### src/rtl/fwd_scoreboard_pkg.sv
// Shared types for the operand-forwarding scoreboard: default widths,
// register/word typedefs and the operand-source enum used for debug.
package fwd_pkg;

    localparam int XLEN_DEF = 32;
    localparam int NREG_DEF = 32;
    localparam int AW_DEF   = $clog2(NREG_DEF);

    typedef logic [AW_DEF-1:0]   reg_idx_t;
    typedef logic [XLEN_DEF-1:0] word_t;

    // Where an operand came from this cycle (debug visibility only).
    typedef enum logic [1:0] {
        SRC_RF   = 2'd0,
        SRC_STG  = 2'd1,
        SRC_CMP  = 2'd2,
        SRC_ZERO = 2'd3
    } fwd_src_e;

endpackage

### src/rtl/fwd_scoreboard_if.sv
// Bundle of operand, pipeline-stage, long-latency and result signals
// between the ID/EX stage (master) and the forwarding scoreboard (slave).
//
// Handshake: iss_valid and cmp_valid are single-cycle valid-only strobes,
// accepted on the rising edge they are high; there is no ready for them.
// stall is the only backpressure: while stall=1 the issuer holds ID/EX and
// earlier stages and must not raise iss_valid.
interface fwd_scoreboard_if
    import fwd_pkg::*;
#(
    parameter int XLEN = 32,
    parameter int NREG = 32,
    parameter int NSTG = 3,
    parameter int NRD  = 2,
    parameter int CNTW = 16
);
    localparam int AW = $clog2(NREG);

    logic [NRD-1:0][AW-1:0]    rs_idx;
    logic [NRD-1:0][XLEN-1:0]  rs_val;
    logic [NSTG-1:0]           st_regwrite;
    logic [NSTG-1:0]           st_ready;
    logic [NSTG-1:0][AW-1:0]   st_rd;
    logic [NSTG-1:0][XLEN-1:0] st_data;
    logic                      alusrc;
    logic [XLEN-1:0]           imm;
    logic                      id_regwrite;
    logic [AW-1:0]             id_rd;
    logic                      iss_valid;
    logic [AW-1:0]             iss_rd;
    logic                      cmp_valid;
    logic [AW-1:0]             cmp_rd;
    logic [XLEN-1:0]           cmp_data;

    logic [NRD-1:0][XLEN-1:0]  fw_rs;
    logic [XLEN-1:0]           fw_op2;
    logic                      stall;
    logic [NREG-1:0]           pending;
    logic [CNTW-1:0]           stall_cnt;
    fwd_src_e                  dbg_src [NRD];

    modport master (
        output rs_idx, rs_val, st_regwrite, st_ready, st_rd, st_data,
               alusrc, imm, id_regwrite, id_rd, iss_valid, iss_rd,
               cmp_valid, cmp_rd, cmp_data,
        input  fw_rs, fw_op2, stall, pending, stall_cnt, dbg_src
    );

    modport slave (
        input  rs_idx, rs_val, st_regwrite, st_ready, st_rd, st_data,
               alusrc, imm, id_regwrite, id_rd, iss_valid, iss_rd,
               cmp_valid, cmp_rd, cmp_data,
        output fw_rs, fw_op2, stall, pending, stall_cnt, dbg_src
    );

endinterface

### src/rtl/fwd_scoreboard_port_sel.sv
// One read port of the forwarding unit: youngest matching stage wins, then
// the long-latency completion bypass, then the register file. x0 is never
// forwarded and never stalls.
module fwd_port_sel
    import fwd_pkg::*;
#(
    parameter int XLEN = 32,
    parameter int AW   = 5,
    parameter int NSTG = 3
) (
    input  logic [AW-1:0]             rs_idx_i,
    input  logic [XLEN-1:0]           rs_val_i,
    input  logic [NSTG-1:0]           st_regwrite_i,
    input  logic [NSTG-1:0]           st_ready_i,
    input  logic [NSTG-1:0][AW-1:0]   st_rd_i,
    input  logic [NSTG-1:0][XLEN-1:0] st_data_i,
    input  logic                      rs_pending_i,
    input  logic                      cmp_valid_i,
    input  logic [AW-1:0]             cmp_rd_i,
    input  logic [XLEN-1:0]           cmp_data_i,
    output logic [XLEN-1:0]           val_o,
    output logic                      stall_req_o,
    output fwd_src_e                  src_o
);

    logic            hit;
    logic            hit_ready;
    logic [XLEN-1:0] hit_data;

    // Priority search over stages (0 = youngest), then source selection.
    // A not-ready youngest match blocks older stages: their value is stale.
    always_comb begin
        hit         = 1'b0;
        hit_ready   = 1'b0;
        hit_data    = '0;
        val_o       = '0;
        stall_req_o = 1'b0;
        src_o       = SRC_RF;
        for (int i = 0; i < NSTG; i++) begin
            if (!hit && st_regwrite_i[i] && (st_rd_i[i] == rs_idx_i)) begin
                hit       = 1'b1;
                hit_ready = st_ready_i[i];
                hit_data  = st_data_i[i];
            end
        end
        if (rs_idx_i == '0) begin
            src_o = SRC_ZERO;
        end else if (hit) begin
            src_o = SRC_STG;
            if (hit_ready) val_o = hit_data;
            else           stall_req_o = 1'b1;
        end else if (rs_pending_i) begin
            src_o = SRC_CMP;
            if (cmp_valid_i && (cmp_rd_i == rs_idx_i)) val_o = cmp_data_i;
            else                                        stall_req_o = 1'b1;
        end else begin
            val_o = rs_val_i;
        end
    end

endmodule

### src/rtl/fwd_scoreboard.sv
// Operand-forwarding unit with a scoreboard of registers owned by
// variable-latency ops, load-use / not-ready / WAW stall generation and a
// saturating stalled-cycle counter.
module fwd_scoreboard
    import fwd_pkg::*;
#(
    parameter int XLEN = 32,
    parameter int NREG = 32,
    parameter int NSTG = 3,
    parameter int NRD  = 2,
    parameter int CNTW = 16
) (
    input logic              clk,
    input logic              rst_n,
    fwd_scoreboard_if.slave  bus
);

    localparam int AW = $clog2(NREG);

    logic [NREG-1:0]          pending_q, pending_d;
    logic [CNTW-1:0]          stall_cnt_q, stall_cnt_d;
    logic [NRD-1:0]           port_stall;
    logic [NRD-1:0]           rs_pending;
    logic [NRD-1:0][XLEN-1:0] fw_rs;
    logic                     waw_stall;
    logic                     stall;

    for (genvar p = 0; p < NRD; p++) begin : g_port
        assign rs_pending[p] = pending_q[bus.rs_idx[p]];

        fwd_port_sel #(
            .XLEN (XLEN),
            .AW   (AW),
            .NSTG (NSTG)
        ) u_sel (
            .rs_idx_i      (bus.rs_idx[p]),
            .rs_val_i      (bus.rs_val[p]),
            .st_regwrite_i (bus.st_regwrite),
            .st_ready_i    (bus.st_ready),
            .st_rd_i       (bus.st_rd),
            .st_data_i     (bus.st_data),
            .rs_pending_i  (rs_pending[p]),
            .cmp_valid_i   (bus.cmp_valid),
            .cmp_rd_i      (bus.cmp_rd),
            .cmp_data_i    (bus.cmp_data),
            .val_o         (fw_rs[p]),
            .stall_req_o   (port_stall[p]),
            .src_o         (bus.dbg_src[p])
        );
    end

    // A new destination may not overtake an outstanding long-latency write,
    // unless that write completes in this very cycle.
    assign waw_stall = bus.id_regwrite && (bus.id_rd != '0) && pending_q[bus.id_rd]
                     && !(bus.cmp_valid && (bus.cmp_rd == bus.id_rd));
    assign stall     = (|port_stall) || waw_stall;

    assign bus.fw_rs     = fw_rs;
    assign bus.fw_op2    = bus.alusrc ? bus.imm : fw_rs[1];
    assign bus.stall     = stall;
    assign bus.pending   = pending_q;
    assign bus.stall_cnt = stall_cnt_q;

    // Next scoreboard and counter: completion clears, issue sets (issue wins
    // on the same register), x0 never pending, counter saturates at all-ones.
    always_comb begin
        pending_d = pending_q;
        if (bus.cmp_valid) pending_d[bus.cmp_rd] = 1'b0;
        if (bus.iss_valid && (bus.iss_rd != '0)) pending_d[bus.iss_rd] = 1'b1;
        pending_d[0] = 1'b0;

        stall_cnt_d = stall_cnt_q;
        if (stall && (stall_cnt_q != {CNTW{1'b1}})) stall_cnt_d = stall_cnt_q + 1'b1;
    end

    // Scoreboard and counter registers; reset discards outstanding ops.
    always_ff @(posedge clk) begin
        if (!rst_n) begin
            pending_q   <= '0;
            stall_cnt_q <= '0;
        end else begin
            pending_q   <= pending_d;
            stall_cnt_q <= stall_cnt_d;
        end
    end

    // Completion must target an outstanding register.
    a_cmp_pending: assert property (@(posedge clk) disable iff (!rst_n)
        bus.cmp_valid |-> pending_q[bus.cmp_rd]);

    // Issuing while the pipeline is held is illegal.
    a_iss_no_stall: assert property (@(posedge clk) disable iff (!rst_n)
        bus.iss_valid |-> !stall);

endmodule

### src/flat_wrapper.sv
// flat-port wrapper written by rule: the top's interface ports become plain ports
module fwd_scoreboard_flat import fwd_pkg::*;
#(
    parameter int XLEN = 32,
    parameter int NREG = 32,
    parameter int NSTG = 3,
    parameter int NRD  = 2,
    parameter int CNTW = 16
)
  (clk, rst_n, bus_rs_idx, bus_rs_val, bus_st_regwrite, bus_st_ready, bus_st_rd, bus_st_data, bus_alusrc, bus_imm, bus_id_regwrite, bus_id_rd, bus_iss_valid, bus_iss_rd, bus_cmp_valid, bus_cmp_rd, bus_cmp_data, bus_fw_rs, bus_fw_op2, bus_stall, bus_pending, bus_stall_cnt, bus_dbg_src);
  fwd_scoreboard_if #(.XLEN(XLEN), .NREG(NREG), .NSTG(NSTG), .NRD(NRD), .CNTW(CNTW)) bus_i ();
  input logic clk;
  input logic rst_n;
  input wire logic [$bits(bus_i.rs_idx)-1:0] bus_rs_idx;
  input wire logic [$bits(bus_i.rs_val)-1:0] bus_rs_val;
  input wire logic [$bits(bus_i.st_regwrite)-1:0] bus_st_regwrite;
  input wire logic [$bits(bus_i.st_ready)-1:0] bus_st_ready;
  input wire logic [$bits(bus_i.st_rd)-1:0] bus_st_rd;
  input wire logic [$bits(bus_i.st_data)-1:0] bus_st_data;
  input wire logic [$bits(bus_i.alusrc)-1:0] bus_alusrc;
  input wire logic [$bits(bus_i.imm)-1:0] bus_imm;
  input wire logic [$bits(bus_i.id_regwrite)-1:0] bus_id_regwrite;
  input wire logic [$bits(bus_i.id_rd)-1:0] bus_id_rd;
  input wire logic [$bits(bus_i.iss_valid)-1:0] bus_iss_valid;
  input wire logic [$bits(bus_i.iss_rd)-1:0] bus_iss_rd;
  input wire logic [$bits(bus_i.cmp_valid)-1:0] bus_cmp_valid;
  input wire logic [$bits(bus_i.cmp_rd)-1:0] bus_cmp_rd;
  input wire logic [$bits(bus_i.cmp_data)-1:0] bus_cmp_data;
  output wire logic [$bits(bus_i.fw_rs)-1:0] bus_fw_rs;
  output wire logic [$bits(bus_i.fw_op2)-1:0] bus_fw_op2;
  output wire logic [$bits(bus_i.stall)-1:0] bus_stall;
  output wire logic [$bits(bus_i.pending)-1:0] bus_pending;
  output wire logic [$bits(bus_i.stall_cnt)-1:0] bus_stall_cnt;
  output wire logic [$bits(bus_i.dbg_src)-1:0] bus_dbg_src;
  assign bus_i.rs_idx = bus_rs_idx;
  assign bus_i.rs_val = bus_rs_val;
  assign bus_i.st_regwrite = bus_st_regwrite;
  assign bus_i.st_ready = bus_st_ready;
  assign bus_i.st_rd = bus_st_rd;
  assign bus_i.st_data = bus_st_data;
  assign bus_i.alusrc = bus_alusrc;
  assign bus_i.imm = bus_imm;
  assign bus_i.id_regwrite = bus_id_regwrite;
  assign bus_i.id_rd = bus_id_rd;
  assign bus_i.iss_valid = bus_iss_valid;
  assign bus_i.iss_rd = bus_iss_rd;
  assign bus_i.cmp_valid = bus_cmp_valid;
  assign bus_i.cmp_rd = bus_cmp_rd;
  assign bus_i.cmp_data = bus_cmp_data;
  assign bus_fw_rs = bus_i.fw_rs;
  assign bus_fw_op2 = bus_i.fw_op2;
  assign bus_stall = bus_i.stall;
  assign bus_pending = bus_i.pending;
  assign bus_stall_cnt = bus_i.stall_cnt;
  assign bus_dbg_src = {>>{bus_i.dbg_src}};
  fwd_scoreboard #(.XLEN(XLEN), .NREG(NREG), .NSTG(NSTG), .NRD(NRD), .CNTW(CNTW)) u_core (.clk(clk), .rst_n(rst_n), .bus(bus_i));
endmodule
### config.mk
export PLATFORM = asap7
export DESIGN_NAME = fwd_scoreboard_flat
export DESIGN_NICKNAME = d
export VERILOG_FILES = /design/src/rtl/fwd_scoreboard_pkg.sv /design/src/rtl/fwd_scoreboard_if.sv /design/src/rtl/fwd_scoreboard_port_sel.sv /design/src/rtl/fwd_scoreboard.sv /design/src/flat_wrapper.sv
export SDC_FILE = /design/constraint.sdc
export NUM_CORES = 1
export LEC_CHECK = 0
export BUFFER_PORTS_ARGS = -buffer_cell BUFx2_ASAP7_75t_R
export CAP_MARGIN = 20
export CORE_AREA = 1 1 16.4 16.6
export CORNER = TC
export DETAILED_ROUTE_END_ITERATION = 8
export DIE_AREA = 0 0 17.4 17.6
export PLACE_DENSITY = 0.83
export SLEW_MARGIN = 15
export SYNTH_ARGS = -nofsm -noshare
export SYNTH_HDL_FRONTEND = slang
export SYNTH_SLANG_ARGS = --single-unit
### constraint.sdc
# times in ps, capacitances in fF
create_clock -name clk -period 580 [get_ports clk]
set_input_delay 87 -clock clk [delete_from_list [all_inputs] [get_ports clk]]
set_output_delay 87 -clock clk [all_outputs]
set_load 0.5 [all_outputs]
### asap7_excerpts/config.mk
# Some lines of asap7/config.mk
# The design's config.mk overrides what is set with ?=.
export DONT_USE_CELLS          = *x1p*_ASAP7* *xp*_ASAP7*
export DONT_USE_CELLS          += SDF* ICG*
export IO_PLACER_H             ?= M4
export IO_PLACER_V             ?= M5
export MIN_ROUTING_LAYER       ?= M2
export MIN_CLK_ROUTING_LAYER   ?= M4
export MAX_ROUTING_LAYER       ?= M7
### asap7_excerpts/tech.lef
# Some lines of asap7/lef/asap7_tech_1x_201209.lef
LAYER M2
  TYPE ROUTING ;
  DIRECTION HORIZONTAL ;
  WIDTH 0.018 ;
  PITCH 0.045 0.036 ;
END M2
LAYER M3
  TYPE ROUTING ;
  DIRECTION VERTICAL ;
  PITCH 0.036 ;
  WIDTH 0.018 ;
END M3
LAYER M4
  TYPE ROUTING ;
  DIRECTION HORIZONTAL ;
  PITCH 0.048 ;
  WIDTH 0.024 ;
END M4
LAYER M5
  TYPE ROUTING ;
  DIRECTION VERTICAL ;
  PITCH 0.048 ;
  WIDTH 0.024 ;
END M5
LAYER M6
  TYPE ROUTING ;
  DIRECTION HORIZONTAL ;
  PITCH 0.064 ;
  WIDTH 0.032 ;
END M6
LAYER M7
  TYPE ROUTING ;
  DIRECTION VERTICAL ;
  PITCH 0.064 ;
  WIDTH 0.032 ;
  TYPE ROUTING ;
  DIRECTION VERTICAL ;
END M7
# Some lines of asap7/lef/asap7sc7p5t_28_R_1x_220121a.lef
SITE asap7sc7p5t
  CLASS CORE ;
  SIZE 0.054 BY 0.270 ;
END asap7sc7p5t
### asap7_excerpts/setRC.tcl
# Some lines of asap7/setRC.tcl
# Resistance in kohm and capacitance in fF, per um of wire. Final timing uses extracted values instead.
set_layer_rc -layer M2 -resistance 4.62311E-02 -capacitance 1.84542E-01
set_layer_rc -layer M3 -resistance 3.63251E-02 -capacitance 1.53955E-01
set_layer_rc -layer M4 -resistance 2.03083E-02 -capacitance 1.89434E-01
set_layer_rc -layer M5 -resistance 1.93005E-02 -capacitance 1.71593E-01
set_layer_rc -layer M6 -resistance 1.18619E-02 -capacitance 1.76146E-01
set_layer_rc -layer M7 -resistance 1.25311E-02 -capacitance 1.47030E-01
set_wire_rc -signal -resistance 3.23151E-02 -capacitance 1.73323E-01
set_wire_rc -clock -resistance 5.13971E-02 -capacitance 1.44549E-01
### asap7_excerpts/cells.lib
/* Parts of the Liberty data used for synthesis and timing (excerpt, values as in the source). It
   holds, for a selection of cell families, the type with the most instances after synthesis (run
   1). It also covers part of the worst setup path after synthesis (run 1). Some of that path's arcs
   have their delay table, with only the index points near the path's slews and loads. Of an arc's
   conditions, only those that set its delay on the path are kept. The other tables are samples, cut
   to their first index points. Units and nominal conditions, the same in each file, are given once.
   Everything else is left out. */
/* asap7/lib/NLDM/asap7sc7p5t_AO_RVT_TT_nldm_211120.lib.gz */
library (asap7sc7p5t_AO_RVT_TT_nldm_211120) {
  delay_model : table_lookup;
  capacitive_load_unit (1,ff);
  leakage_power_unit : "1pW";
  time_unit : "1ps";
  voltage_unit : "1V";
  nom_temperature : 25;
  nom_voltage : 0.7;
  operating_conditions (PVT_0P7V_25C) {
    process : 1;
    temperature : 25;
    voltage : 0.7;
  }
  lu_table_template (delay_template_7x7_x1) {
    variable_1 : input_net_transition;
    variable_2 : total_output_net_capacitance;
  }
  cell (AO21x1_ASAP7_75t_R) {
    area : 0.08748;
    leakage_power () {
      value : 121.333;
    }
    pin (Y) {
      direction : output;
      function : "(A1 * A2) + (B)";
    }
    pin (A1) {
      direction : input;
      capacitance : 0.556025;
      rise_capacitance : 0.556025;
      fall_capacitance : 0.547479;
    }
    pin (A2) {
      direction : input;
      capacitance : 0.57002;
      rise_capacitance : 0.57002;
      fall_capacitance : 0.56961;
    }
    pin (B) {
      direction : input;
      capacitance : 0.570737;
      rise_capacitance : 0.56451;
      fall_capacitance : 0.570737;
    }
  }
  cell (AO22x1_ASAP7_75t_R) {
    area : 0.13122;
    pin (Y) {
      direction : output;
      function : "(A1 * A2) + (B1 * B2)";
      timing () {
        related_pin : "B1";
        timing_sense : positive_unate;
        timing_type : combinational;
        when : "(!A1 * A2 * B2)";
        cell_fall (delay_template_7x7_x1) {
          index_1 ("5, 10, 20, 40");
          index_2 ("0.72, 1.44");
          values ( \
            "24.7831, 28.0948", \
            "26.1323, 29.4411", \
            "29.4518, 32.7635", \
            "35.6188, 38.9376" \
          );
        }
      }
    }
    pin (A1) {
      direction : input;
      capacitance : 0.373286;
      rise_capacitance : 0.373286;
      fall_capacitance : 0.372736;
    }
    pin (A2) {
      direction : input;
      capacitance : 0.408576;
      rise_capacitance : 0.404259;
      fall_capacitance : 0.408576;
    }
    pin (B1) {
      direction : input;
      capacitance : 0.396932;
      rise_capacitance : 0.396932;
      fall_capacitance : 0.391589;
    }
    pin (B2) {
      direction : input;
      capacitance : 0.423442;
      rise_capacitance : 0.423442;
      fall_capacitance : 0.423239;
    }
  }
}
/* asap7/lib/NLDM/asap7sc7p5t_INVBUF_RVT_TT_nldm_220122.lib.gz */
library (asap7sc7p5t_INVBUF_RVT_TT_nldm_211120) {
  lu_table_template (delay_template_7x7_x1) {
    variable_1 : input_net_transition;
    variable_2 : total_output_net_capacitance;
  }
  cell (BUFx2_ASAP7_75t_R) {
    area : 0.0729;
    leakage_power () {
      value : 136.426;
    }
    pin (Y) {
      direction : output;
      function : "A";
      timing () {
        related_pin : "A";
        timing_sense : positive_unate;
        timing_type : combinational;
        cell_fall (delay_template_7x7_x1) {
          index_1 ("10, 20, 40");
          index_2 ("2.88, 5.76, 11.52");
          values ( \
            "23.2247, 28.4881, 38.1668", \
            "26.8191, 32.0155, 41.7962", \
            "33.4216, 38.7057, 48.4234" \
          );
        }
      }
    }
    pin (A) {
      direction : input;
      capacitance : 0.534279;
      rise_capacitance : 0.534279;
      fall_capacitance : 0.53423;
    }
  }
  cell (INVx1_ASAP7_75t_R) {
    area : 0.04374;
    leakage_power () {
      value : 51.1588;
    }
    pin (Y) {
      direction : output;
      function : "!A";
      timing () {
        related_pin : "A";
        timing_sense : negative_unate;
        timing_type : combinational;
        cell_fall (delay_template_7x7_x1) {
          index_1 ("10, 20");
          index_2 ("0.72, 1.44, 2.88");
          values ( \
            "7.71302, 10.1596, 14.8368", \
            "10.1061, 13.3743, 18.4017" \
          );
        }
      }
    }
    pin (A) {
      direction : input;
      capacitance : 0.619928;
      rise_capacitance : 0.619928;
      fall_capacitance : 0.619647;
    }
  }
}
/* asap7/lib/NLDM/asap7sc7p5t_OA_RVT_TT_nldm_211120.lib.gz */
library (asap7sc7p5t_OA_RVT_TT_nldm_211120) {
  power_lut_template (power_template_7x7_x1) {
    variable_1 : input_transition_time;
    variable_2 : total_output_net_capacitance;
  }
  cell (OA211x2_ASAP7_75t_R) {
    area : 0.11664;
    leakage_power () {
      value : 158.446;
    }
    pin (Y) {
      direction : output;
      function : "(A1 * B * C) + (A2 * B * C)";
      internal_power () {
        related_pin : "C";
        when : "(!A1 * A2 * B)";
        rise_power (power_template_7x7_x1) {
          index_1 ("5, 10, 20");
          index_2 ("1.44, 2.88");
          values ( \
            "0.182451, 0.188444", \
            "0.18054, 0.186668", \
            "0.179179, 0.184837" \
          );
        }
      }
    }
    pin (A1) {
      direction : input;
      capacitance : 0.488092;
      rise_capacitance : 0.483123;
      fall_capacitance : 0.488092;
    }
    pin (A2) {
      direction : input;
      capacitance : 0.516908;
      rise_capacitance : 0.516651;
      fall_capacitance : 0.516908;
    }
    pin (B) {
      direction : input;
      capacitance : 0.393812;
      rise_capacitance : 0.393812;
      fall_capacitance : 0.387549;
    }
    pin (C) {
      direction : input;
      capacitance : 0.404454;
      rise_capacitance : 0.404454;
      fall_capacitance : 0.395856;
    }
  }
}
/* asap7/lib/NLDM/asap7sc7p5t_SIMPLE_RVT_TT_nldm_211120.lib.gz */
library (asap7sc7p5t_SIMPLE_RVT_TT_nldm_211120) {
  lu_table_template (delay_template_7x7_x1) {
    variable_1 : input_net_transition;
    variable_2 : total_output_net_capacitance;
  }
  cell (NAND2x1_ASAP7_75t_R) {
    area : 0.08748;
    leakage_power () {
      value : 91.2355;
    }
    pin (Y) {
      direction : output;
      function : "(!A) + (!B)";
    }
    pin (A) {
      direction : input;
      capacitance : 0.990183;
      rise_capacitance : 0.990183;
      fall_capacitance : 0.953971;
    }
    pin (B) {
      direction : input;
      capacitance : 0.990331;
      rise_capacitance : 0.988843;
      fall_capacitance : 0.990331;
    }
  }
  cell (OR2x2_ASAP7_75t_R) {
    area : 0.08748;
    pin (Y) {
      direction : output;
      function : "(A) + (B)";
      timing () {
        related_pin : "B";
        timing_sense : positive_unate;
        timing_type : combinational;
        cell_fall (delay_template_7x7_x1) {
          index_1 ("20, 40");
          index_2 ("1.44, 2.88");
          values ( \
            "27.3217, 30.7461", \
            "33.2661, 36.7419" \
          );
        }
      }
    }
    pin (A) {
      direction : input;
      capacitance : 0.506717;
      rise_capacitance : 0.495458;
      fall_capacitance : 0.506717;
    }
    pin (B) {
      direction : input;
      capacitance : 0.520764;
      rise_capacitance : 0.520764;
      fall_capacitance : 0.519559;
    }
  }
}
Use of the excerpt's cells after synthesis (run 1)
{"lib_cell": "OA211x2", "count": 102, "total_area_um2": 11.897}
{"lib_cell": "AO21x1", "count": 96, "total_area_um2": 8.398}
{"lib_cell": "INVx1", "count": 88, "total_area_um2": 3.849}
{"lib_cell": "BUFx2", "count": 86, "total_area_um2": 6.269}
{"lib_cell": "NAND2x1", "count": 55, "total_area_um2": 4.811}
{"lib_cell": "AO22x1", "count": 44, "total_area_um2": 5.774}
{"lib_cell": "OR2x2", "count": 33, "total_area_um2": 2.887}
{"lib_cell": "other types (34)", "count": 544, "total_area_um2": 71.719}
{"lib_cell": "all cells", "count": 1048, "total_area_um2": 115.605}

Worst setup path after synthesis (run 1), arc by arc
Ideal clock, no wire load.
{"block": "synth_launch", "path_kind": "in2out", "port_arrival_ps": 87.0}
{"lib_cell": "BUFx6f", "arc": "A to Y", "edges": "rise to rise", "input_slew_ps": 0.0, "fanout": 10, "load_cap_fF": 7.95, "arc_delay_ps": 17.0}
{"lib_cell": "INVx1", "arc": "A to Y", "edges": "rise to fall", "input_slew_ps": 15.9, "fanout": 3, "load_cap_fF": 1.83, "arc_delay_ps": 13.4}
{"lib_cell": "AO222x2", "arc": "A1 to Y", "edges": "fall to fall", "input_slew_ps": 15.9, "fanout": 1, "load_cap_fF": 0.55, "arc_delay_ps": 42.2}
{"lib_cell": "OR4x1", "arc": "B to Y", "edges": "fall to fall", "input_slew_ps": 12.6, "fanout": 6, "load_cap_fF": 3.13, "arc_delay_ps": 47.6}
{"lib_cell": "OR2x2", "arc": "B to Y", "edges": "fall to fall", "input_slew_ps": 30.3, "fanout": 3, "load_cap_fF": 1.85, "arc_delay_ps": 31.4}
{"lib_cell": "AND2x2", "arc": "A to Y", "edges": "fall to fall", "input_slew_ps": 13.0, "fanout": 5, "load_cap_fF": 2.69, "arc_delay_ps": 25.6}
{"lib_cell": "BUFx2", "arc": "A to Y", "edges": "fall to fall", "input_slew_ps": 14.0, "fanout": 10, "load_cap_fF": 3.88, "arc_delay_ps": 26.5}
{"lib_cell": "OA211x2", "arc": "B to Y", "edges": "fall to fall", "input_slew_ps": 17.6, "fanout": 1, "load_cap_fF": 0.48, "arc_delay_ps": 36.7}
{"lib_cell": "AO221x1", "arc": "C to Y", "edges": "fall to fall", "input_slew_ps": 12.3, "fanout": 2, "load_cap_fF": 0.92, "arc_delay_ps": 32.1}
{"lib_cell": "AO22x1", "arc": "B1 to Y", "edges": "fall to fall", "input_slew_ps": 13.6, "fanout": 1, "load_cap_fF": 0.50, "arc_delay_ps": 26.3}
{"block": "synth_path_end", "arrival_time_ps": 385.6, "t_required_ps": 493.0, "slack_ps": 107.4}

==> metrics, run 1 <==
run status finished, final reports clean; Setup-failing EPs final 0; CTS H-tree depth 2; kind of critical path input pin to primary output; register cell area after layout 13.7 µm²; critical path's slowest cell OA211x2; core area 236 µm²; Final Cell Area 144 µm²; drt pass-1 iters 4; vias in the first global route 11527; Hold Startpoint u_core.bus.stall_cnt[10]$_SDFFE_PN0P_; Initial DRC Count 403; adder-cell share of the synthesized area 0%; Min Clock Period, post-route 558 ps; Mapped Area 116 µm²; number of warnings issued by yosys 1; Critical Path Fanout Max 34; Synthesized Nets 1324; Routed WL per cell 2.85 µm; layout overhead on the synthesized area 24.7%; hold slack 64.0 ps; GR Overflow Total 0; Slew HR 53.4%; Post-Route WL 4300 µm; #FFs+latches synth 47; worst r2r src u_core.bus.pending[11]$_SDFF_PN0_; WL M4 671 µm; largest net degree at the start of global routing 41; IO Count 425; Worst Hold Class flop to flop; measured slew at the worst slew-check pin 149 ps; final hold violations 0; post-synthesis sequential area ratio 11.9%; critical path, cell by cell BUFx2 > XNOR2x2 > AND4x1 > AND2x2 > AO21x1 > OA22x2 > OA211x2 > AO21x1 > AO22x1 > BUFx2; compound-cell area share of the yosys netlist 46.8%; Leak 0.134 µW; PwrDens 2650 nW/µm²; CP Capture Type primary output; xor/xnor share of the synthesized area 5.41%; final period utilization 96.1%; GRT Overall Usage 15.9%; Worst Setup Start Kind input pin; CTS sink cnt 47; Fill cells 1365; simple-gate share of the synthesized area 24.9%; Die ar. 306 µm²; Netlist cell types 41; Max IR drop VDD 0.00142 V; dpl hpwl 3570 µm; DRC Markers 0; TritonCTS Buffers 5; Synth Instances 1048; Worst EP required 493 ps; Die X-Extent 17.4 µm; largest family of logic cells by synthesized area compound AO/OA/AOI/OAI gates; DP Cell Count 1497; Worst-path clk slew 28 ps; Avg Cell Area, Syn 0.110 µm²; ratio of cells with drive above 1 in the final layout 54.6%; max_cap viols 0; M3 WL post-DR 1980 µm; FMAX 1.79 GHz; Worst EP arrival 471 ps; CTS Hold Buffers Added 0; vias 12718; CTS tree built; max-slew violations 0; leading cell type in the layout, fill and taps excluded BUFx2; Setup Skew 3.21 ps; Port Buffers 423; worst skew pair latency 59 ps; WL M2 1290 µm; GP Congestion 0.607; starting density of the core 49.0%; setup repair bufs after CTS 0; nets 1666; Core Rows 57; Via density 8.45; most frequent cells in the layout BUFx2 (423), OA211x2 (102), AO21x1 (96), AO221x1 (92), INVx1 (87); CTS resizes 0; Longest Clk Path Bufs 2; first-pass GRT wire length 6220 µm; Die H 17.6 µm; Worst path max stage delay 63 ps; RSZ-0062 raised after global routing false; Layout Cells excl Fill 1505; Worst Setup SP bus_rs_idx[0]; DP Area 143 µm²; setup TNS 0 ps; remaining antenna violation count 0; diodes inserted 0; post-route total power 382 µW; clock root cell BUFx4; Multi-input gate area 89.2 µm²
==> sequential cells by signal (all words and copies together) (netlist names) <==
register	flops
u_core.bus.pending	31
u_core.bus.stall_cnt	16
==> path summary, 6_finish.rpt <==
| kind | endpoint | slack (ps) | cells after the start |
|---|---|---|---|
| setup / recovery | bus_fw_rs[0] | 22 | 10 |
| hold / removal | u_core.bus.stall_cnt[10]$_SDFFE_PN0P_ | 64 | 1 |
| setup reg to reg | u_core.bus.stall_cnt[14]$_SDFFE_PN0P_ | 165 | 9 |
| hold reg to reg | u_core.bus.stall_cnt[10]$_SDFFE_PN0P_ | 64 | 1 |
==> area by class of cell <==
cell class	count	area share (%)
clock buffers	8	0.819
inverters	89	2.72
multi-input cells	801	61.9
flip-flops and latches	47	9.51
well taps	114	2.31
tie cells	1	0.0303
repair buffers	445	22.8
==> through the flow <==
step,util (%),setup slack (ps)
2_1_floorplan,-,107
3_3_place_gp,60.6,32.0
3_5_place_dp,60.6,29.3
4_1_cts,61.1,29.1
5_1_grt,61.1,14.9
6_report,61.1,22.5
==> cells in the mapped netlist, drive strengths merged <==
| cell type | instances | share of area [%] |
|---|---|---|
| AND5 | 1 | 0.10 |
| DFFHQN | 47 | 12 |
| AO221 | 92 | 12 |
| OA222 | 1 | 0.15 |
| AO211 | 2 | 0.40 |
| NAND2 | 55 | 4.2 |
| TIELO | 1 | 0.038 |
| OR3 | 26 | 2.0 |
| AND2 | 53 | 4.0 |
| NOR3 | 3 | 0.53 |
| OA211 | 102 | 10 |
| AO222 | 1 | 0.15 |
| AOI22 | 2 | 0.25 |
| XOR2 | 5 | 0.69 |
| AO21 | 96 | 7.3 |
| AO22 | 44 | 5.0 |
| INV | 89 | 3.4 |
| XNOR2 | 34 | 4.7 |
| AOI211 | 8 | 1.2 |
| OA221 | 3 | 0.61 |
| AND4 | 47 | 4.1 |
| OA22 | 2 | 0.25 |
| BUF | 110 | 7.6 |
| OR2 | 34 | 2.6 |
| OR5 | 4 | 0.40 |
| AND3 | 47 | 3.6 |
| AOI21 | 21 | 2.1 |
| OA21 | 65 | 5.7 |
| NOR2 | 24 | 1.8 |
| OAI21 | 6 | 0.61 |
| AO32 | 1 | 0.10 |
| OR4 | 13 | 1.1 |
| NAND3 | 3 | 0.42 |
| AOI221 | 6 | 1.1 |
==> worst max-delay path, delay by kind of cell <==
family          cells  cell delay, ps
compound gates      5             199
buf+inv             2              63
simple gates        2              59
xor+xnor            1              46
==> cells by family (layout without fill, tap and decap cells) <==
kind of cell              count (synthesis)  in the layout
other                                     1              1
buffers and inverters                   199            542
xor gates and xnor gates                 39             39
AOI/OAI and AO/OA                       452            452
DFF                                      47             47
and+or+nand+nor                         310            310
==> metal layers <==
layer,up-vias,share of wire (%),GRT usage (%)
M1,4661,-,-
M3,1262,46,32.4
M5,0,8.4,7.21
M2,6502,30,32.0
M4,293,16,5.98
M6,0,0,0
M7,-,0,0
==> power breakdown <==
part	leakage, µW	switching [µW]	internal, µW
combinational	0.122	95.1	111
sequential	0.0103	4.65	100
clock	0.00159	32.2	39.1
total	0.134	132	250
Power figures use the tool's default switching activity.
==> run 2, diff against run 1 <==
--- a/config.mk
+++ b/config.mk
@@ -11,6 +11,7 @@
 export CORNER = TC
 export DETAILED_ROUTE_END_ITERATION = 8
 export DIE_AREA = 0 0 17.4 17.6
+export MAX_ROUTING_LAYER = M5
 export PLACE_DENSITY = 0.83
 export SLEW_MARGIN = 15
 export SYNTH_ARGS = -nofsm -noshare
==> constraint.sdc (replaced) <==
# times in ps, capacitances in fF
create_clock -name clk -period 640 [get_ports clk]
set_input_delay 96 -clock clk [delete_from_list [all_inputs] [get_ports clk]]
set_output_delay 96 -clock clk [all_outputs]
set_load 0.5 [all_outputs]
==> run 2 against run 1 <==
Combinational power fell by 10%. Clock skew rose by 1.2 ps. Worst setup slack improved by 14 ps. Cell count fell by 0.47%. Clock-buffer cell count fell by 1. Register-to-register slack improved by 45 ps. Sequential share of layout area rose by 0.055 points. Clock power fell by 25%. Largest power group unchanged. Highest routed layer unchanged.
==> metrics, run 2 (synthesis gave the netlist of run 1 again) <==
Setup Skew 4.40 ps (+1.19 ps); Core Rows 57 (unchanged); Worst-path clk slew 26 ps (-3 ps); setup TNS 0 ps (unchanged); CTS sink cnt 47 (unchanged); fin worst setup slack 36.4 ps (+14.0 ps); ratio of cells with drive above 1 in the final layout 54.3% (-0.23 points); Reg2Reg Setup Slack 210 ps (+45 ps); nets 1659 (-0.42%); starting density of the core 49.0% (unchanged); diodes inserted 0 (unchanged); DP Cell Count 1490 (-0.47%); Hold Startpoint u_core.bus.stall_cnt[10]$_SDFFE_PN0P_; dpl hpwl 3560 µm (-0.14%); Die H 17.6 µm (unchanged); PwrDens 2330 nW/µm² (-12%); worst slack, placed 50.3 ps (+21.0 ps); RSZ-0062 raised after global routing false; layout overhead on the synthesized area 24.0%; final period utilization 94.3%; CP bufs+invs 2 (unchanged); worst reg2reg path depth 8 (-1); GR Util M4 5.61% (-0.37 points); GP Congestion 0.684 (+13%); clock root cell BUFx4; capture point of the worst reg-to-reg path u_core.bus.stall_cnt[14]$_SDFFE_PN0P_; DRC Markers 0 (unchanged); vias 12653 (-0.51%); Longest Clk Path Bufs 2 (unchanged); Port Buffers 423 (unchanged); kind of critical path input pin to primary output; CTS resizes 0 (unchanged); DP Area 142 µm² (-0.39%); worst r2r src u_core.bus.pending[27]$_SDFF_PN0_; Min Clock Period, post-route 604 ps; remaining antenna violation count 0 (unchanged); core area 236 µm² (unchanged); Worst EP required 544 ps (+51 ps); Final Cell Area 143 µm² (-0.58%); run status finished, final reports clean; Die X-Extent 17.4 µm (unchanged); CTS tree built; max-slew violations 0 (unchanged); critical path, cell by cell BUFx2 > XNOR2x2 > AND4x1 > AND2x2 > AO21x1 > OA22x2 > OA211x2 > AO21x1 > AO22x1 > BUFx2; measured slew at the worst slew-check pin 192 ps (+43.1 ps); GRT Overall Usage 20.6% (+4.7 points); Crit path max-delay family compound AO/OA/AOI/OAI gates; GRT busiest layer M2; GR Overflow Total 0 (unchanged); CTS H-tree depth 2 (unchanged); Worst Setup Start Kind input pin; Post-Route WL 4300 µm (+0.16%); worst skew pair latency 59 ps (about the same); hold path cells 1 (unchanged); M2 GRT Util 32.4% (+0.31 points); max reg flops 31 (unchanged); Initial DRC Count 450 (+12%); Hold EP u_core.bus.stall_cnt[10]$_SDFFE_PN0P_; Worst path max stage delay 63 ps (about the same); setup repair bufs after CTS 0 (unchanged); Max IR drop VDD 0.000814 V (-43%); max_cap viols 0 (unchanged); vias in the first global route 11412 (-1.0%); critical path's slowest cell OA211x2; Worst Hold Class flop to flop; TritonCTS Buffers 5 (unchanged); Via density 8.45 (about the same); Leak 0.133 µW (-0.74%); Layout Cells excl Fill 1498 (-0.47%); IO Count 425 (unchanged); Worst EP arrival 508 ps (+37 ps); first-pass GRT wire length 6230 µm (+0.16%); FMAX 1.66 GHz; Critical Path Fanout Max 34 (unchanged); M3 GRT Util 31.1% (-1.3 points); Slew HR 39.9% (-13 points); most frequent cells in the layout BUFx2 (423), OA211x2 (102), AO21x1 (96), AO221x1 (92), INVx1 (87); drt pass-1 iters 4 (unchanged); CTS Hold Buffers Added 0 (unchanged); leading cell type in the layout, fill and taps excluded BUFx2; Setup-failing EPs final 0 (unchanged); final hold violations 0 (unchanged); Routed WL per cell 2.87 µm (+0.63%); CP Capture Type primary output; Die ar. 306 µm² (unchanged); largest net degree at the start of global routing 41 (unchanged); final core occ 60.7% (-0.35 points)
==> run 2: cell count changes in the layout (fill, tap and decap cells not counted) <==
cell | before | now
BUFx24 | 1 | 0
INVx3 | 0 | 1
BUFx10 | 0 | 1
BUFx6f | 1 | 2
BUFx4f | 2 | 1
BUFx3 | 21 | 13
==> run 2: power by group <==
part           internal, µW  total, µW  switching, µW
Combinational          99.2        185           85.5
Clock                  24.2       53.7           29.4
Sequential             90.7       94.9           4.15
==> run 2: worst max-delay path by stage <==
stage,start,end,slack [ps],cells past startpoint
floorplan,bus_rs_idx[8],bus_fw_op2[26],149,10
global placement,bus_rs_idx[0],bus_fw_rs[0],52,10
detailed placement,bus_rs_idx[5],bus_fw_op2[9],50,10
CTS,bus_rs_idx[5],bus_fw_op2[9],50,10
global route,bus_rs_idx[0],bus_fw_rs[30],25,9
finish,bus_rs_idx[0],bus_fw_rs[0],36,10
==> run 2: metal layers <==
metal / part of all wire (%) / wire length, µm
M7: 0 / 0
M6: 0 / 0
M5: 10 / 430
M4: 15 / 666
M3: 44 / 1900
M2: 30 / 1310
==> run 2: final cells by class <==
cell class / instances / area, µm²
Tap cell: 114 / 3.32
Multi-Input combinational cell: 801 / 89.2
Clock buffer: 7 / 0.831
Timing Repair Buffer: 438 / 32.3
Fill cell: 1332 / 92.7
Clock inverter: 1 / 0.0729
Tie cell: 1 / 0.0437
Inverter: 89 / 3.92
Sequential cell: 47 / 13.7
==> run 2: per-stage QoR <==
step	hold slack, ps	total power (µW)
after CTS	62.4	332
final	63.1	333
after global routing	64.8	343
after detailed placement	61.8	282
after global placement	63.4	280
after floorplan	59.2	219
==> run 3, diff against run 2 <==
--- a/config.mk
+++ b/config.mk
@@ -7,12 +7,13 @@
 export LEC_CHECK = 0
 export BUFFER_PORTS_ARGS = -buffer_cell BUFx2_ASAP7_75t_R
 export CAP_MARGIN = 20
-export CORE_AREA = 1 1 16.4 16.6
+export CORE_AREA = 1 1 17.2 17.4
 export CORNER = TC
 export DETAILED_ROUTE_END_ITERATION = 8
-export DIE_AREA = 0 0 17.4 17.6
+export DIE_AREA = 0 0 18.2 18.4
 export MAX_ROUTING_LAYER = M5
-export PLACE_DENSITY = 0.83
+export PLACE_DENSITY = 0.79
+export SKIP_LAST_GASP = 1
 export SLEW_MARGIN = 15
 export SYNTH_ARGS = -nofsm -noshare
 export SYNTH_HDL_FRONTEND = slang
==> constraint.sdc (replaced) <==
# times in ps, capacitances in fF
create_clock -name clk -period 550 [get_ports clk]
set_input_delay 82.5 -clock clk [delete_from_list [all_inputs] [get_ports clk]]
set_output_delay 82.5 -clock clk [all_outputs]
set_load 0.5 [all_outputs]
==> run 3 against run 2 <==
Clock-buffer cell count grew 1. Wire length increased by 1.3%. Via count fell by 0.70%. Flip-flop and latch count did not move. Utilization is 5.3 points lower. Worst hold slack improved by 2.5 ps. Register-to-register slack got worse by 72 ps. Sequential share of layout area fell by 0.11 points. First-iteration DRC count is 4.2% higher. Clock power up 45%. Largest power group unchanged. Cell count grew 1.1%. Global-route usage shrank 1.5 points.
==> metrics, run 3 (synthesis gave the netlist of run 1 again) <==
run status finished, final reports clean; CTS H-tree depth 2 (unchanged); diodes inserted 0 (unchanged); DRC Markers 0 (unchanged); first-pass GRT wire length 6330 µm (+1.5%); Routed WL per cell 2.88 µm (+0.14%); FMAX 1.84 GHz; WL M4 655 µm (-1.7%); Post-Route WL 4360 µm (+1.3%); Die X-Extent 18.2 µm (+4.6%); layout overhead on the synthesized area 25.4%; PwrDens 2800 nW/µm² (+20%); Port Buffers 423 (unchanged); Min Clock Period, post-route 542 ps; hold path cells 2 (+1); setup repair bufs after CTS 0 (unchanged); Slew HR 54.8% (+15 points); core area 262 µm² (+11%); CTS tree built; M3 WL post-DR 1990 µm (+4.6%); Setup-failing EPs final 0 (unchanged); Worst EP required 468 ps (-77 ps); dpl hpwl 3640 µm (+2.1%); Initial DRC Count 469 (+4.2%); IO Count 425 (unchanged); Critical Path Fanout Max 13 (-62%); GP Congestion 0.722 (+5.5%); CTS resizes 0 (unchanged); Worst Hold Class flop to flop; post-route total power 406 µW (+22%); worst reg2reg path depth 8 (unchanged); starting density of the core 44.2% (-4.8 points); GRT Overall Usage 19.1% (-1.5 points); clock root cell BUFx4; largest net degree at the start of global routing 41 (unchanged); Longest Clk Path Bufs 2 (unchanged); GR Overflow Total 0 (unchanged); Max IR drop VDD 0.00136 V (+68%); CTS Hold Buffers Added 0 (unchanged); Worst Setup Start Kind input pin; WL M2 1310 µm (+0.54%); Via density 8.29 (-1.8%); RSZ-0062 raised after global routing true; TritonCTS Buffers 5 (unchanged); worst slack, placed 8.24 ps (-42.1 ps); vias 12565 (-0.70%); Worst-path clk slew 29 ps (+4 ps); Leak 0.135 µW (+1.7%); Setup Skew 4.65 ps (+0.255 ps); measured slew at the worst slew-check pin 145 ps (-47.4 ps); Fill cells 1508 (+13%); fin worst setup slack 7.99 ps (-28.4 ps); final period utilization 98.5%; leading cell type in the layout, fill and taps excluded BUFx2; Die ar. 335 µm² (+9.4%); ratio of cells with drive above 1 in the final layout 54.8% (+0.43 points); max reg flops 31 (unchanged); worst skew pair latency 60 ps (about the same); drt pass-1 iters 4 (unchanged); Worst EP arrival 460 ps (-48 ps); kind of critical path input pin to primary output; vias in the first global route 11316 (-0.84%); nets 1670 (+0.66%); max_cap viols 0 (unchanged); final hold violations 0 (unchanged); CP Capture Type primary output; hold slack 65.6 ps (+2.47 ps); remaining antenna violation count 0 (unchanged); Core Rows 60 (+5.3%); setup TNS 0 ps (unchanged); most frequent cells in the layout BUFx2 (424), OA211x2 (102), AO21x1 (96), AO221x1 (92), INVx1 (86); Die H 18.4 µm (+4.5%); CTS sink cnt 47 (unchanged); max-slew violations 0 (unchanged)
==> run 3: layer usage <==
metal	vias to the layer above	track usage, %	part of all wire (%)
M6	0	-	0
M4	291	4.84	15
M7	-	-	0
M2	6388	30.0	30
M5	0	8.00	9.2
M3	1217	29.1	46
M1	4669	-	-
==> run 3: worst max-delay path, cell delays in order <==
cell and delay [ps]:
BUFx2 34, BUFx3 37, AND2x2 23, AO21x1 23, OA221x2 39, AO221x1 40, BUFx3 32, AND4x1 50
AO221x1 48, OA21x2 27, BUFx2 19
==> run 3: final cells by class <==
| cell class | count | area (µm²) | share of cell area [%] |
|---|---|---|---|
| Clock buffer | 8 | 1.22 | 0.845 |
| Tie cell | 1 | 0.0437 | 0.0302 |
| Sequential cell | 47 | 13.7 | 9.45 |
| Multi-Input combinational cell | 801 | 89.2 | 61.5 |
| Inverter | 89 | 3.94 | 2.72 |
| Tap cell | 120 | 3.50 | 2.41 |
| Timing Repair Buffer | 449 | 33.3 | 23.0 |
==> run 3: where the power goes <==
part           internal, µW  switching (µW)  leakage [µW]  total [µW]
clock                  43.9            34.1       0.00169        78.1
sequential              106            4.80        0.0103         110
combinational           118            99.6         0.123         218
total                   267             139         0.135         406
==> run 3: worst paths after layout <==
check / startpoint / end / slack, ps
max: bus_rs_idx[5] / bus_fw_op2[20] / 8
min reg2reg: u_core.bus.pending[6]$_SDFF_PN0_ / u_core.bus.pending[6]$_SDFF_PN0_ / 66
min: u_core.bus.pending[6]$_SDFF_PN0_ / u_core.bus.pending[6]$_SDFF_PN0_ / 66
max reg2reg: u_core.bus.pending[11]$_SDFF_PN0_ / u_core.bus.stall_cnt[14]$_SDFFE_PN0P_ / 138
==> run 3: per-stage QoR <==
stage,utilization [%],cell area [µm²],std cells
after floorplan,-,116,1048
after global placement,54.9,144,1507
after detailed placement,54.9,144,1507
after CTS,55.4,145,1515
after global routing,55.4,145,1515
final,55.4,145,1515
